<file path="src/rtl/btn_pkg.sv">
// Shared types and index constants for the push-button front end.
package btn_pkg;

  typedef enum logic [1:0] {
    RELEASED  = 2'd0,
    CHK_PRESS = 2'd1,
    PRESSED   = 2'd2,
    CHK_REL   = 2'd3
  } db_state_t;

  localparam int NUM_BTN = 4;
  localparam int BTN_L   = 3;
  localparam int BTN_U   = 2;
  localparam int BTN_R   = 1;
  localparam int BTN_D   = 0;

endpackage

</file>
<file path="src/rtl/button_debouncer.sv">
// One button: 2-flop synchroniser, debounce FSM with stability counter,
// registered level and single-cycle press pulse.
module button_debouncer
  import btn_pkg::*;
#(
  parameter int DEBOUNCE_CYCLES = 1_000_000
) (
  input  logic clk,
  input  logic rst,
  input  logic btn_raw,
  output logic level,
  output logic press
);

  localparam int CNT_W = (DEBOUNCE_CYCLES > 2) ? $clog2(DEBOUNCE_CYCLES) : 1;
  localparam logic [CNT_W-1:0] CNT_TERM = CNT_W'(DEBOUNCE_CYCLES - 1);

  logic             sync_p0;
  logic             sync_p1;
  db_state_t        state;
  logic [CNT_W-1:0] cnt;

  // synchroniser stage: btn_raw -> sync_p0 -> sync_p1
  always_ff @(posedge clk) begin
    if (rst) begin
      sync_p0 <= 1'b0;
      sync_p1 <= 1'b0;
    end else begin
      sync_p0 <= btn_raw;
      sync_p1 <= sync_p0;
    end
  end

  // debounce stage: FSM sees only sync_p1
  always_ff @(posedge clk) begin
    if (rst) begin
      state <= RELEASED;
      cnt   <= '0;
      level <= 1'b0;
      press <= 1'b0;
    end else begin
      press <= 1'b0;
      unique case (state)
        RELEASED: begin
          if (sync_p1) begin
            state <= CHK_PRESS;
            cnt   <= '0;
          end
        end
        CHK_PRESS: begin
          if (!sync_p1) begin
            state <= RELEASED;
          end else if (cnt == CNT_TERM) begin
            state <= PRESSED;
            level <= 1'b1;
            press <= 1'b1;
          end else begin
            cnt <= cnt + CNT_W'(1);
          end
        end
        PRESSED: begin
          if (!sync_p1) begin
            state <= CHK_REL;
            cnt   <= '0;
          end
        end
        CHK_REL: begin
          // a release never produces a pulse; a bounce back high resumes PRESSED
          if (sync_p1) begin
            state <= PRESSED;
          end else if (cnt == CNT_TERM) begin
            state <= RELEASED;
            level <= 1'b0;
          end else begin
            cnt <= cnt + CNT_W'(1);
          end
        end
        default: state <= RELEASED;
      endcase
    end
  end

endmodule

</file>
<file path="src/rtl/button_group_ctrl.sv">
// Four debounced buttons, each press toggling a latched off bit that
// blanks its 4-LED group of the switch pattern.
module button_group_ctrl
  import btn_pkg::*;
#(
  parameter int DEBOUNCE_CYCLES = 1_000_000
) (
  input  logic        clk,
  input  logic        rst,
  input  logic        btnL,
  input  logic        btnU,
  input  logic        btnR,
  input  logic        btnD,
  input  logic [15:0] sw,
  output logic [3:0]  btn_level,
  output logic [3:0]  btn_press,
  output logic [3:0]  group_off,
  output logic [15:0] led
);

  logic [NUM_BTN-1:0] btn_raw;

  assign btn_raw[BTN_L] = btnL;
  assign btn_raw[BTN_U] = btnU;
  assign btn_raw[BTN_R] = btnR;
  assign btn_raw[BTN_D] = btnD;

  for (genvar i = 0; i < NUM_BTN; i++) begin : g_db
    button_debouncer #(
      .DEBOUNCE_CYCLES(DEBOUNCE_CYCLES)
    ) u_db (
      .clk    (clk),
      .rst    (rst),
      .btn_raw(btn_raw[i]),
      .level  (btn_level[i]),
      .press  (btn_press[i])
    );
  end

  // toggle stage: one edge after the press pulse
  always_ff @(posedge clk) begin
    if (rst) begin
      group_off <= '0;
    end else begin
      group_off <= group_off ^ btn_press;
    end
  end

  always_comb begin
    led = '0;
    for (int i = 0; i < NUM_BTN; i++) begin
      led[4*i +: 4] = sw[4*i +: 4] & {4{~group_off[i]}};
    end
  end

endmodule

</file>
<file path="config.mk">
export PLATFORM = asap7
export DESIGN_NAME = button_group_ctrl
export DESIGN_NICKNAME = d
export VERILOG_FILES = /design/src/rtl/btn_pkg.sv /design/src/rtl/button_debouncer.sv /design/src/rtl/button_group_ctrl.sv
export SDC_FILE = /design/constraint.sdc
export NUM_CORES = 1
export LEC_CHECK = 0
export BUFFER_PORTS_ARGS = -buffer_cell BUFx4_ASAP7_75t_R
export CAP_MARGIN = 20
export CORE_ASPECT_RATIO = 0.8
export CORE_MARGIN = 1
export CORE_UTILIZATION = 60
export CORNER = BC
export DETAILED_ROUTE_END_ITERATION = 12
export HOLD_SLACK_MARGIN = 12.0
export PLACE_DENSITY_LB_ADDON = 0.15
export SLEW_MARGIN = 10
export SYNTH_ARGS = -nofsm -noshare
export SYNTH_HDL_FRONTEND = slang
export SYNTH_HIERARCHICAL = 1
export SYNTH_MINIMUM_KEEP_SIZE = 0
export SYNTH_SLANG_ARGS = --single-unit
</file>
<file path="constraint.sdc">
# times in ps, capacitances in fF
create_clock -name clk -period 265 [get_ports clk]
set_input_delay 26.5 -clock clk [delete_from_list [all_inputs] [get_ports clk]]
set_output_delay 26.5 -clock clk [all_outputs]
set_load 1 [all_outputs]
</file>
==> impl_results.md, run 1 <==
* Status: finished, final reports clean
* Final WL at 1390 um
* Clk slew on worst S/H paths at 21 ps
* Avg Inst Size Synth at 0.130 sq um
* IO Pins at 50
* CTS Buffer Depth at 2
* TritonCTS Buffers at 9
* Pwr/cell area at 11700 mW/mm^2
* Hold slack at 15.7 ps
* Yosys reg bits at 108
* Yosys top cell by area: DFFHQNx1
* Fillers at 657
* CP Capture Type: register
* DRC at 0
* Clk_skew at 3.71 ps
* Critical Path AT at 270 ps
* Wl on M2 at 560 um
* DP HPWL at 1000 um
* H-tree levels at 3
* Period minus WS final at 228 ps
* Worst setup margin at 36.5 ps
* Vias in the first global route at 5269
* Die W at 15.0 um
* Peak Freq at 4380 MHz
* Slew @ Worst Pin at 81.3 ps
* Leak pwr at 0.0546 uW
* CP Data Required Time at 307 ps
* Worst Setup Start Kind: register
* ANT nets after route at 0
* Post-synth cell types at 34
* Crit path kind: register to register
* Global-route wire length before repair at 2340 um
* Worst Path Max Fanout at 23
* Fin cells at 750
* Slew margin rel. at 74.6%
* Pre-CTS setup slack at 37.4 ps
* Most common cell after layout, fill and taps aside: DFFHQNx1
* Full die area at 185 sq um
* Die Height at 12.4 um
* IO Port Bufs at 49
* Synth Net Count at 643
* RSZ-0062 raised after global routing: false
* CTS tree: built
* Starting Density at 61.0%
* Post_cts resized at 0
* Final worst path period share at 86.2%
* Via count at 5760
* Number of max-cap violations at 0
* Synth Cell Area at 80.8 sq um
* Core ar. at 132 sq um
* Synth warn at 36
* DP Cell Count at 724
* Routed len/inst at 1.85 um
* Final TNS setup at 0 ps
* Seq/Total Area, Yosys at 39.0%
* Antenna diodes at 0
* Area grow syn2layout at 9.38%
* GR Overflow Total at 0
* Num Clock Sinks at 108
* Drt initial violations at 71
* VDD IR max at 0.00444 V
* Clock Tree Root: BUFx4
* Worst-Skew Late Latency at 50 ps
* Mapped Cells at 621
* All-Layer GR Usage at 9.34%
* Rows at 38
* M3 WL at 680 um
* Commonest non-fill, non-tap cells in the layout: 108 x DFFHQNx1, 66 x INVx1, 64 x OAI21x1, 58 x BUFx4, 48 x OR3x1
* Max-slew violations at 0
* Final Wtd Congestion at 0.529
* Via density per instance at 7.68
* Final setup vio count at 0
* DR pass1 iterations at 4
* Ratio of cells with drive above 1 in the final layout at 29.1%
* Largest cells by area after synthesis: DFFHQNx1 39%, OAI21x1 9.2%, OR4x1 5.9%
* Hold Violations, Final at 0
* Layout Nets at 692
* Pin count of the biggest net entering global routing at 24
* Post-synth top area share at 39.0%
* M4 Wirelength at 116 um
* HP Class: input pin to register
==> logic make-up after synthesis <==
| family | share of synthesized area [%] |
|---|---|
| XOR/XNOR | 2.45 |
| flip-flops | 39.0 |
| AND/OR/NAND/NOR | 32.8 |
| AO/OA/AOI/OAI | 19.1 |
| buffers and inverters | 6.69 |
==> per-stage QoR <==
stage	util [%]	total power [uW]	area, sq um
after floorplan	-	700	80.8
after CTS	66.7	1040	88.4
after detailed placement	65.0	730	86.0
final	66.7	1030	88.4
after global placement	65.0	729	86.0
after global routing	66.7	1060	88.4
==> final cells by class <==
cell class / instances / area, sq um / share of cell area [%]
timing repair buffer: 66 / 6.33 / 7.16
sequential: 108 / 31.5 / 35.6
tap: 76 / 2.22 / 2.51
inverter: 66 / 2.89 / 3.27
clock buffer: 14 / 1.49 / 1.68
clock inverter: 1 / 0.0729 / 0.0825
multi-input combinational: 419 / 43.9 / 49.7
==> metal layers <==
metal / vias to the layer above / GRT usage [%] / part of all wire, %
M4: 43 / 2.61 / 8.4
M7: - / 0 / 0
M1: 2312 / - / -
M6: 0 / 0 / 0
M2: 3079 / 21.4 / 40
M3: 326 / 19.3 / 49
M5: 0 / 2.07 / 2.3
==> critical path, stage by stage, from the launching register on <==
cell      delay (ps)
DFFHQNx1          48
OR4x1             49
NOR2x1            23
AO31x2            51
OR3x1             24
AND3x2            21
==> final timing paths <==
path / startpoint / to / slack (ps) / depth (start not counted)
setup / recovery: g_db[0].u_db/cnt[1] / g_db[0].u_db/cnt[12] / 37 / 5
hold / removal: btnL / g_db[3].u_db/sync_p0 / 16 / 4
setup reg to reg: g_db[0].u_db/cnt[1] / g_db[0].u_db/cnt[12] / 37 / 5
hold reg to reg: g_db[0].u_db/sync_p0 / g_db[0].u_db/sync_p1 / 32 / 1
==> synthesized netlist by cell type <==
cell,number
AND2x2,27
AND3x1,33
AND3x2,5
AND4x1,11
AND5x1,8
AO21x1,2
AO21x2,3
AO221x1,1
AO31x2,3
AOI211x1,3
AOI21x1,15
BUFx2,19
BUFx3,3
BUFx6f,6
DFFHQNx1,108
INVx1,66
NAND2x1,16
NAND3x1,3
NOR2x1,32
NOR3x1,2
OA211x2,32
OA21x2,6
OAI21x1,64
OR2x2,22
OR2x4,4
OR3x1,48
OR3x2,3
OR3x4,1
OR4x1,47
OR4x2,1
OR5x1,15
XNOR2x2,4
XOR2x1,4
XOR2x2,4
==> report_power, final <==
part / switching, uW / internal (uW) / leakage, uW
sequential: 3.73 / 617 / 0.0178
clock: 193 / 132 / 0.00118
combinational: 43.2 / 44.1 / 0.0356
==> flip-flops by register name, summed over array words and instances, names as in the netlist <==
register	flops
g_db.u_db/sync_p1	4
g_db.u_db/level	4
g_db.u_db/press	4
g_db.u_db/cnt	80
g_db.u_db/state	8
group_off	4
g_db.u_db/sync_p0	4
==> repair_timing <==
item / 4_1_cts / 5_1_grt
setup buffers: 0 / 0
endpoints found under the hold margin: 12 / 0
hold buffers: 11 / 0
Power figures use the tool's default switching activity.
==> inputs of run 2 (changes only) <==
Settings changed: HOLD_SLACK_MARGIN 12.0 to 15.0, PLACE_DENSITY set to 0.82, PLACE_DENSITY_LB_ADDON 0.15 to not set.
==> run 2 against run 1 <==
Net effect:
- sequential power barely moved
- worst hold slack improved by 10 ps
- critical path depth did not move
- sequential cell count did not move
- largest cell class unchanged
- largest power group unchanged
==> impl_results.md, run 2 (synthesis results as in run 1) <==
* Core ar. at 132 sq um
* Via density per instance at 7.82
* CP Data Required Time at 311 ps
* Final TNS setup at 0 ps
* Worst r2r path cells at 5
* Clk_skew at 3.73 ps
* H-tree levels at 3
* Full die area at 185 sq um
* Period minus WS final at 235 ps
* Crit path max-delay family: simple AND/OR/NAND/NOR gates
* CP peak stage delay at 54 ps
* Via count at 5887
* IO Pins at 50
* Share of power burned in registers at 54.0%
* IO Port Bufs at 49
* Drt initial violations at 195
* Antenna diodes at 0
* Worst-Skew Late Latency at 52 ps
* Largest register by flop count: g_db.u_db/cnt
* Slew @ Worst Pin at 85.6 ps
* VDD IR max at 0.00500 V
* Status: finished, final reports clean
* Ratio of cells with drive above 1 in the final layout at 29.4%
* Sw Share at 22.6%
* FF-to-FF End: g_db[2].u_db/cnt[12]
* Clock power frac at 38.3%
* Final WL at 1430 um
* Max-slew violations at 0
* DP HPWL at 1020 um
* Layout Nets at 694
* Worst Hold Path EP: g_db[2].u_db/sync_p0
* Critical Path, Cell by Cell: OR4x1, NOR2x1, AO31x2, OR3x1, AND3x2
* Clock Tree Root: BUFx4
* Pin count of the biggest net entering global routing at 24
* DR pass1 iterations at 4
* Crit path kind: register to register
* HP Class: input pin to register
* Clk slew on worst S/H paths at 24 ps
* Die Height at 12.4 um
* CTS Buffer Depth at 2
* Worst Setup Start Kind: register
* Area grow syn2layout at 10.8%
* CTS tree: built
* Final Wtd Congestion at 0.540
* Commonest non-fill, non-tap cells in the layout: 108 x DFFHQNx1, 66 x INVx1, 64 x OAI21x1, 58 x BUFx4, 48 x OR3x1
* Switching Power at 260 uW
* Leak pwr at 0.0557 uW
* Most common cell after layout, fill and taps aside: DFFHQNx1
* Number of max-cap violations at 0
* Vias in the first global route at 5452
* Internal at 889 uW
* Flop-to-flop setup slack at 30 ps
* Biggest regs: g_db.u_db/cnt (80), g_db.u_db/state (8)
* TritonCTS Buffers at 9
* ANT nets after route at 0
* Slew margin rel. at 73.3%
* RSZ-0062 raised after global routing: false
* Worst Path Max Fanout at 23
* Fin cells at 753
* Starting Density at 61.0%
* Cell count of the worst hold path at 5
* Buffers plus inverters on the worst setup path at 0
* Global-route wire length before repair at 2440 um
* Pwr/cell area at 12800 mW/mm^2
* All-Layer GR Usage at 9.75%
* DRC at 0
* Final worst path period share at 88.7%
* GR Overflow Total at 0
* Combinational fraction of design power at 7.7%
* Hold Violations, Final at 0
* Critical Path AT at 281 ps
* Critical path's slowest cell: DFFHQNx1
* DP Cell Count at 723
* Peak Freq at 4250 MHz
* Rows at 38
* CP Capture Type: register
* Final setup vio count at 0
* RR Startpoint: g_db[2].u_db/cnt[0]
* Num Clock Sinks at 108
* Hold path startpoint: btnU
* Routed len/inst at 1.89 um
* Max reg flops at 80
* Die W at 15.0 um
==> run 2: cell types whose count changed in the layout (fill, tap and decap cells not counted), sizes merged <==
cell / previous run / this run
INV: 67 / 68
BUF: 80 / 82
==> run 2: per-stage QoR <==
| stage | hold slack [ps] | cell area (sq um) | util [%] | power [uW] | setup WS [ps] |
|---|---|---|---|---|---|
| floorplan | 21.7 | 80.8 | - | 700 | 46.9 |
| global placement | 33.2 | 86.1 | 65.0 | 729 | 34.6 |
| detailed placement | 33.6 | 86.1 | 65.0 | 730 | 30.5 |
| CTS | 24.9 | 89.5 | 67.6 | 1150 | 34.7 |
| global route | 23.5 | 89.5 | 67.6 | 1170 | 26.4 |
| finish | 26.1 | 89.5 | 67.6 | 1150 | 29.9 |
==> run 2: worst max path at each step <==
stage                        start                    to  slack, ps  cells after the start
3_3_place_gp   g_db[2].u_db/cnt[0]  g_db[2].u_db/cnt[12]         35                      5
4_1_cts        g_db[2].u_db/cnt[0]  g_db[2].u_db/cnt[12]         35                      5
3_5_place_dp   g_db[2].u_db/cnt[0]  g_db[2].u_db/cnt[12]         30                      5
2_1_floorplan  g_db[0].u_db/cnt[0]  g_db[0].u_db/cnt[13]         47                      7
6_report       g_db[2].u_db/cnt[0]  g_db[2].u_db/cnt[12]         30                      5
5_1_grt        g_db[2].u_db/cnt[0]  g_db[2].u_db/cnt[12]         26                      5
==> run 2: power groups by stage <==
stage               Sequential (uW)  Clock (uW)  Combinational (uW)
finish                          621         440                88.5
floorplan                       646           0                54.3
detailed placement              646           0                84.1
global placement                646           0                82.7
global route                    621         459                92.6
CTS                             621         443                88.9
==> run 2: tightest hold or removal path: stages <==
cell    delay [ps]
BUFx2           10
BUFx4           17
BUFx2           12
AND2x2          12
BUFx2           12
==> run 2: routing by layer <==
layer	track usage, %	wire, um
M2	22.0	547
M5	1.93	28
M6	0	0
M4	3.10	124
M7	0	0
M3	20.3	724
==> run 2: area by class of cell <==
cell class | instances | area (sq um)
multi-input combinational | 419 | 43.9
fill | 683 | 42.9
clock buffer | 14 | 2.22
tap | 76 | 2.22
timing repair buffer | 68 | 6.58
clock inverter | 2 | 0.204
sequential | 108 | 31.5
inverter | 66 | 2.89
==> run 2: timing repair <==
| item | CTS | global route |
|---|---|---|
| gates resized for setup | 0 | 0 |
| hold endpoints to repair | 11 | 0 |
| hold buffers | 14 | 0 |
| setup buffers | 0 | 0 |
==> inputs of run 3 (changes only) <==
Settings changed: ABC_AREA set to 1, CORE_UTILIZATION 60 to 62, PLACE_DENSITY 0.82 to 0.83.
==> run 3 against run 2 <==
Net effect:
- cell count grew 41%
- clock-buffer cell count down 2
- clock skew about the same
- sequential share of layout area is 8.1 points lower
- non-clock buffer count rose by 9
- worst hold slack got worse by 2.8 ps
- critical path depth up 4
- power shrank 7.4%
- combinational power increased by 21%
- wire length is 16% higher
- critical endpoint is now g_db[1].u_db/cnt[9]
==> impl_results.md, run 3 <==
* Status: finished, final reports clean
* M4 Wirelength at 112 um
* Die Height at 13.8 um
* Peak Freq at 4220 MHz
* CP Launch Point: g_db[1].u_db/cnt[0]
* Pin count of the biggest net entering global routing at 19
* Slew margin rel. at 66.5%
* Period minus WS final at 237 ps
* TritonCTS Buffers at 9
* Largest cells by area after synthesis: DFFHQNx1 29%, NOR2x1 13%, NAND2x1 11%
* Via density per instance at 6.49
* Yosys reg bits at 108
* Starting Density at 63.1%
* CTS tree: built
* Antenna diodes at 0
* Critical Path AT at 276 ps
* Final worst path period share at 89.4%
* Worst Hold Path EP: g_db[1].u_db/sync_p0
* Clk_skew at 3.75 ps
* Yosys top cell by area: DFFHQNx1
* Cell count of the worst hold path at 6
* Worst Path Max Fanout at 10
* Flop-to-flop setup slack at 28 ps
* M3 WL at 763 um
* Hold Violations, Final at 0
* Seq/Total Area, Yosys at 29.4%
* Routed len/inst at 1.56 um
* Synth Cell Area at 107 sq um
* Biggest regs: g_db.u_db/cnt (80), g_db.u_db/state (8)
* Synth Net Count at 928
* Post-synth top area share at 29.4%
* Max reg flops at 80
* Max-slew violations at 0
* Pwr/cell area at 9160 mW/mm^2
* IO Port Bufs at 49
* Slew @ Worst Pin at 107 ps
* Worst-Skew Late Latency at 51 ps
* GR Overflow Total at 0
* RR Startpoint: g_db[1].u_db/cnt[0]
* Leak pwr at 0.0697 uW
* All-Layer GR Usage at 9.17%
* Worst Setup Start Kind: register
* Final setup vio count at 0
* VDD IR max at 0.00427 V
* Most frequent cell after synthesis: NOR2x1
* ANT nets after route at 0
* Clk slew on worst S/H paths at 23 ps
* Core ar. at 170 sq um
* IO Pins at 50
* Number of max-cap violations at 0
* Wl on M2 at 751 um
* Drt initial violations at 55
* Post-synth cell types at 32
* Hold path startpoint: btnR
* Final TNS setup at 0 ps
* Layout Nets at 991
* RSZ-0062 raised after global routing: false
* Crit path kind: register to register
* Global-route wire length before repair at 2860 um
* Most common cell after layout, fill and taps aside: NOR2x1
* H-tree levels at 3
* CP Data Required Time at 304 ps
* Most frequent cells after synthesis: 164 x NOR2x1, 139 x NAND2x1, 125 x INVx1
* CTS Buffer Depth at 2
* DRC at 0
* Primary FF master, synth: DFFHQNx1
* Ratio of cells with drive above 1 in the final layout at 20.9%
* Area grow syn2layout at 8.29%
* DP HPWL at 1290 um
* Full die area at 230 sq um
* Num Clock Sinks at 108
* DR pass1 iterations at 3
* Final Wtd Congestion at 0.563
* Worst r2r path cells at 9
* Mapped Cells at 906
* HP Class: input pin to register
* CP Capture Type: register
* Hold slack at 23.3 ps
* Final WL at 1650 um
* Vias in the first global route at 6461
* Avg Inst Size Synth at 0.118 sq um
* Largest register by flop count: g_db.u_db/cnt
* Via count at 6877
* Clock Tree Root: BUFx4
* Asr flop ratio synth at 0%
* Synth warn at 36
* Rows at 43
* Die W at 16.7 um
* Commonest non-fill, non-tap cells in the layout: 164 x NOR2x1, 139 x NAND2x1, 125 x INVx1, 108 x DFFHQNx1, 84 x AOI21x1
* FF-to-FF End: g_db[1].u_db/cnt[9]
==> run 3: cell count changes after synthesis, sizes merged, moves of 25 or more <==
cell / delta
OR3: -49
AO21: +25
AOI21: +69
NOR2: +157
OR4: -47
OA211: -32
NAND3: +27
NAND2: +136
INV: +79
==> run 3: per-stage QoR <==
step,total power [uW],cell area (sq um),util [%],setup slack (ps),std cells
global route,1090,116,68.4,21.4,1060
floorplan,719,107,-,49.8,906
CTS,1070,116,68.4,32.9,1060
global placement,742,113,66.6,36.7,1028
finish,1060,116,68.4,28.0,1060
detailed placement,743,113,66.6,33.5,1028
==> run 3: cell type report <==
class / instances / area, sq um
timing repair buffer: 77 / 7.39
tap: 86 / 2.51
clock buffer: 12 / 1.30
sequential: 108 / 31.5
clock inverter: 4 / 0.583
inverter: 145 / 7.16
fill: 928 / 53.7
multi-input combinational: 628 / 65.7
==> run 3: worst max path at each step <==
stage          depth (start not counted)  slack [ps]                    to
2_1_floorplan                         10          50   g_db[0].u_db/cnt[7]
3_3_place_gp                           9          37  g_db[1].u_db/cnt[17]
3_5_place_dp                           9          34  g_db[1].u_db/cnt[17]
4_1_cts                                9          33   g_db[1].u_db/cnt[9]
5_1_grt                                9          21   g_db[1].u_db/cnt[9]
6_report                               9          28   g_db[1].u_db/cnt[9]
==> run 3: critical path, cell delays in order (launching register included) <==
cell      delay, ps
DFFHQNx1         53
NOR2x2           23
NAND2x2          19
NOR2x2           14
INVx3             8
OAI21x1          16
NAND2x2          34
BUFx3            31
NAND2x1          10
AOI21x1           9
==> run 3: cell families after synthesis <==
family                 count (synthesis)  synth area share (%)
XOR/XNOR                              15                  2.24
AO/OA/AOI/OAI                        178                  18.7
AND/OR/NAND/NOR                      435                  40.3
flip-flops                           108                  29.4
buffers and inverters                170                  9.37
==> run 3: timing repair <==
item | 4_1_cts | 5_1_grt
hold buffers | 16 | 0
endpoints found under the hold margin | 16 | 0
resized for setup | 0 | 0
setup buffers | 0 | 0
==> run 3: where the power goes <==
part	switching (uW)	total [uW]	leakage, uW	internal [uW]
sequential	2.62	615	0.0178	612
combinational	62.3	107	0.0506	44.8
clock	214	342	0.00129	128
total	279	1060	0.0697	785
==> run 3: metal layers <==
layer	part of all wire [%]	up-vias	GRT usage [%]
M7	0	-	0
M6	0	0	0
M2	45	3661	23.3
M5	1.5	0	1.58
M4	6.8	25	2.56
M3	46	258	17.3
M1	-	2933	-
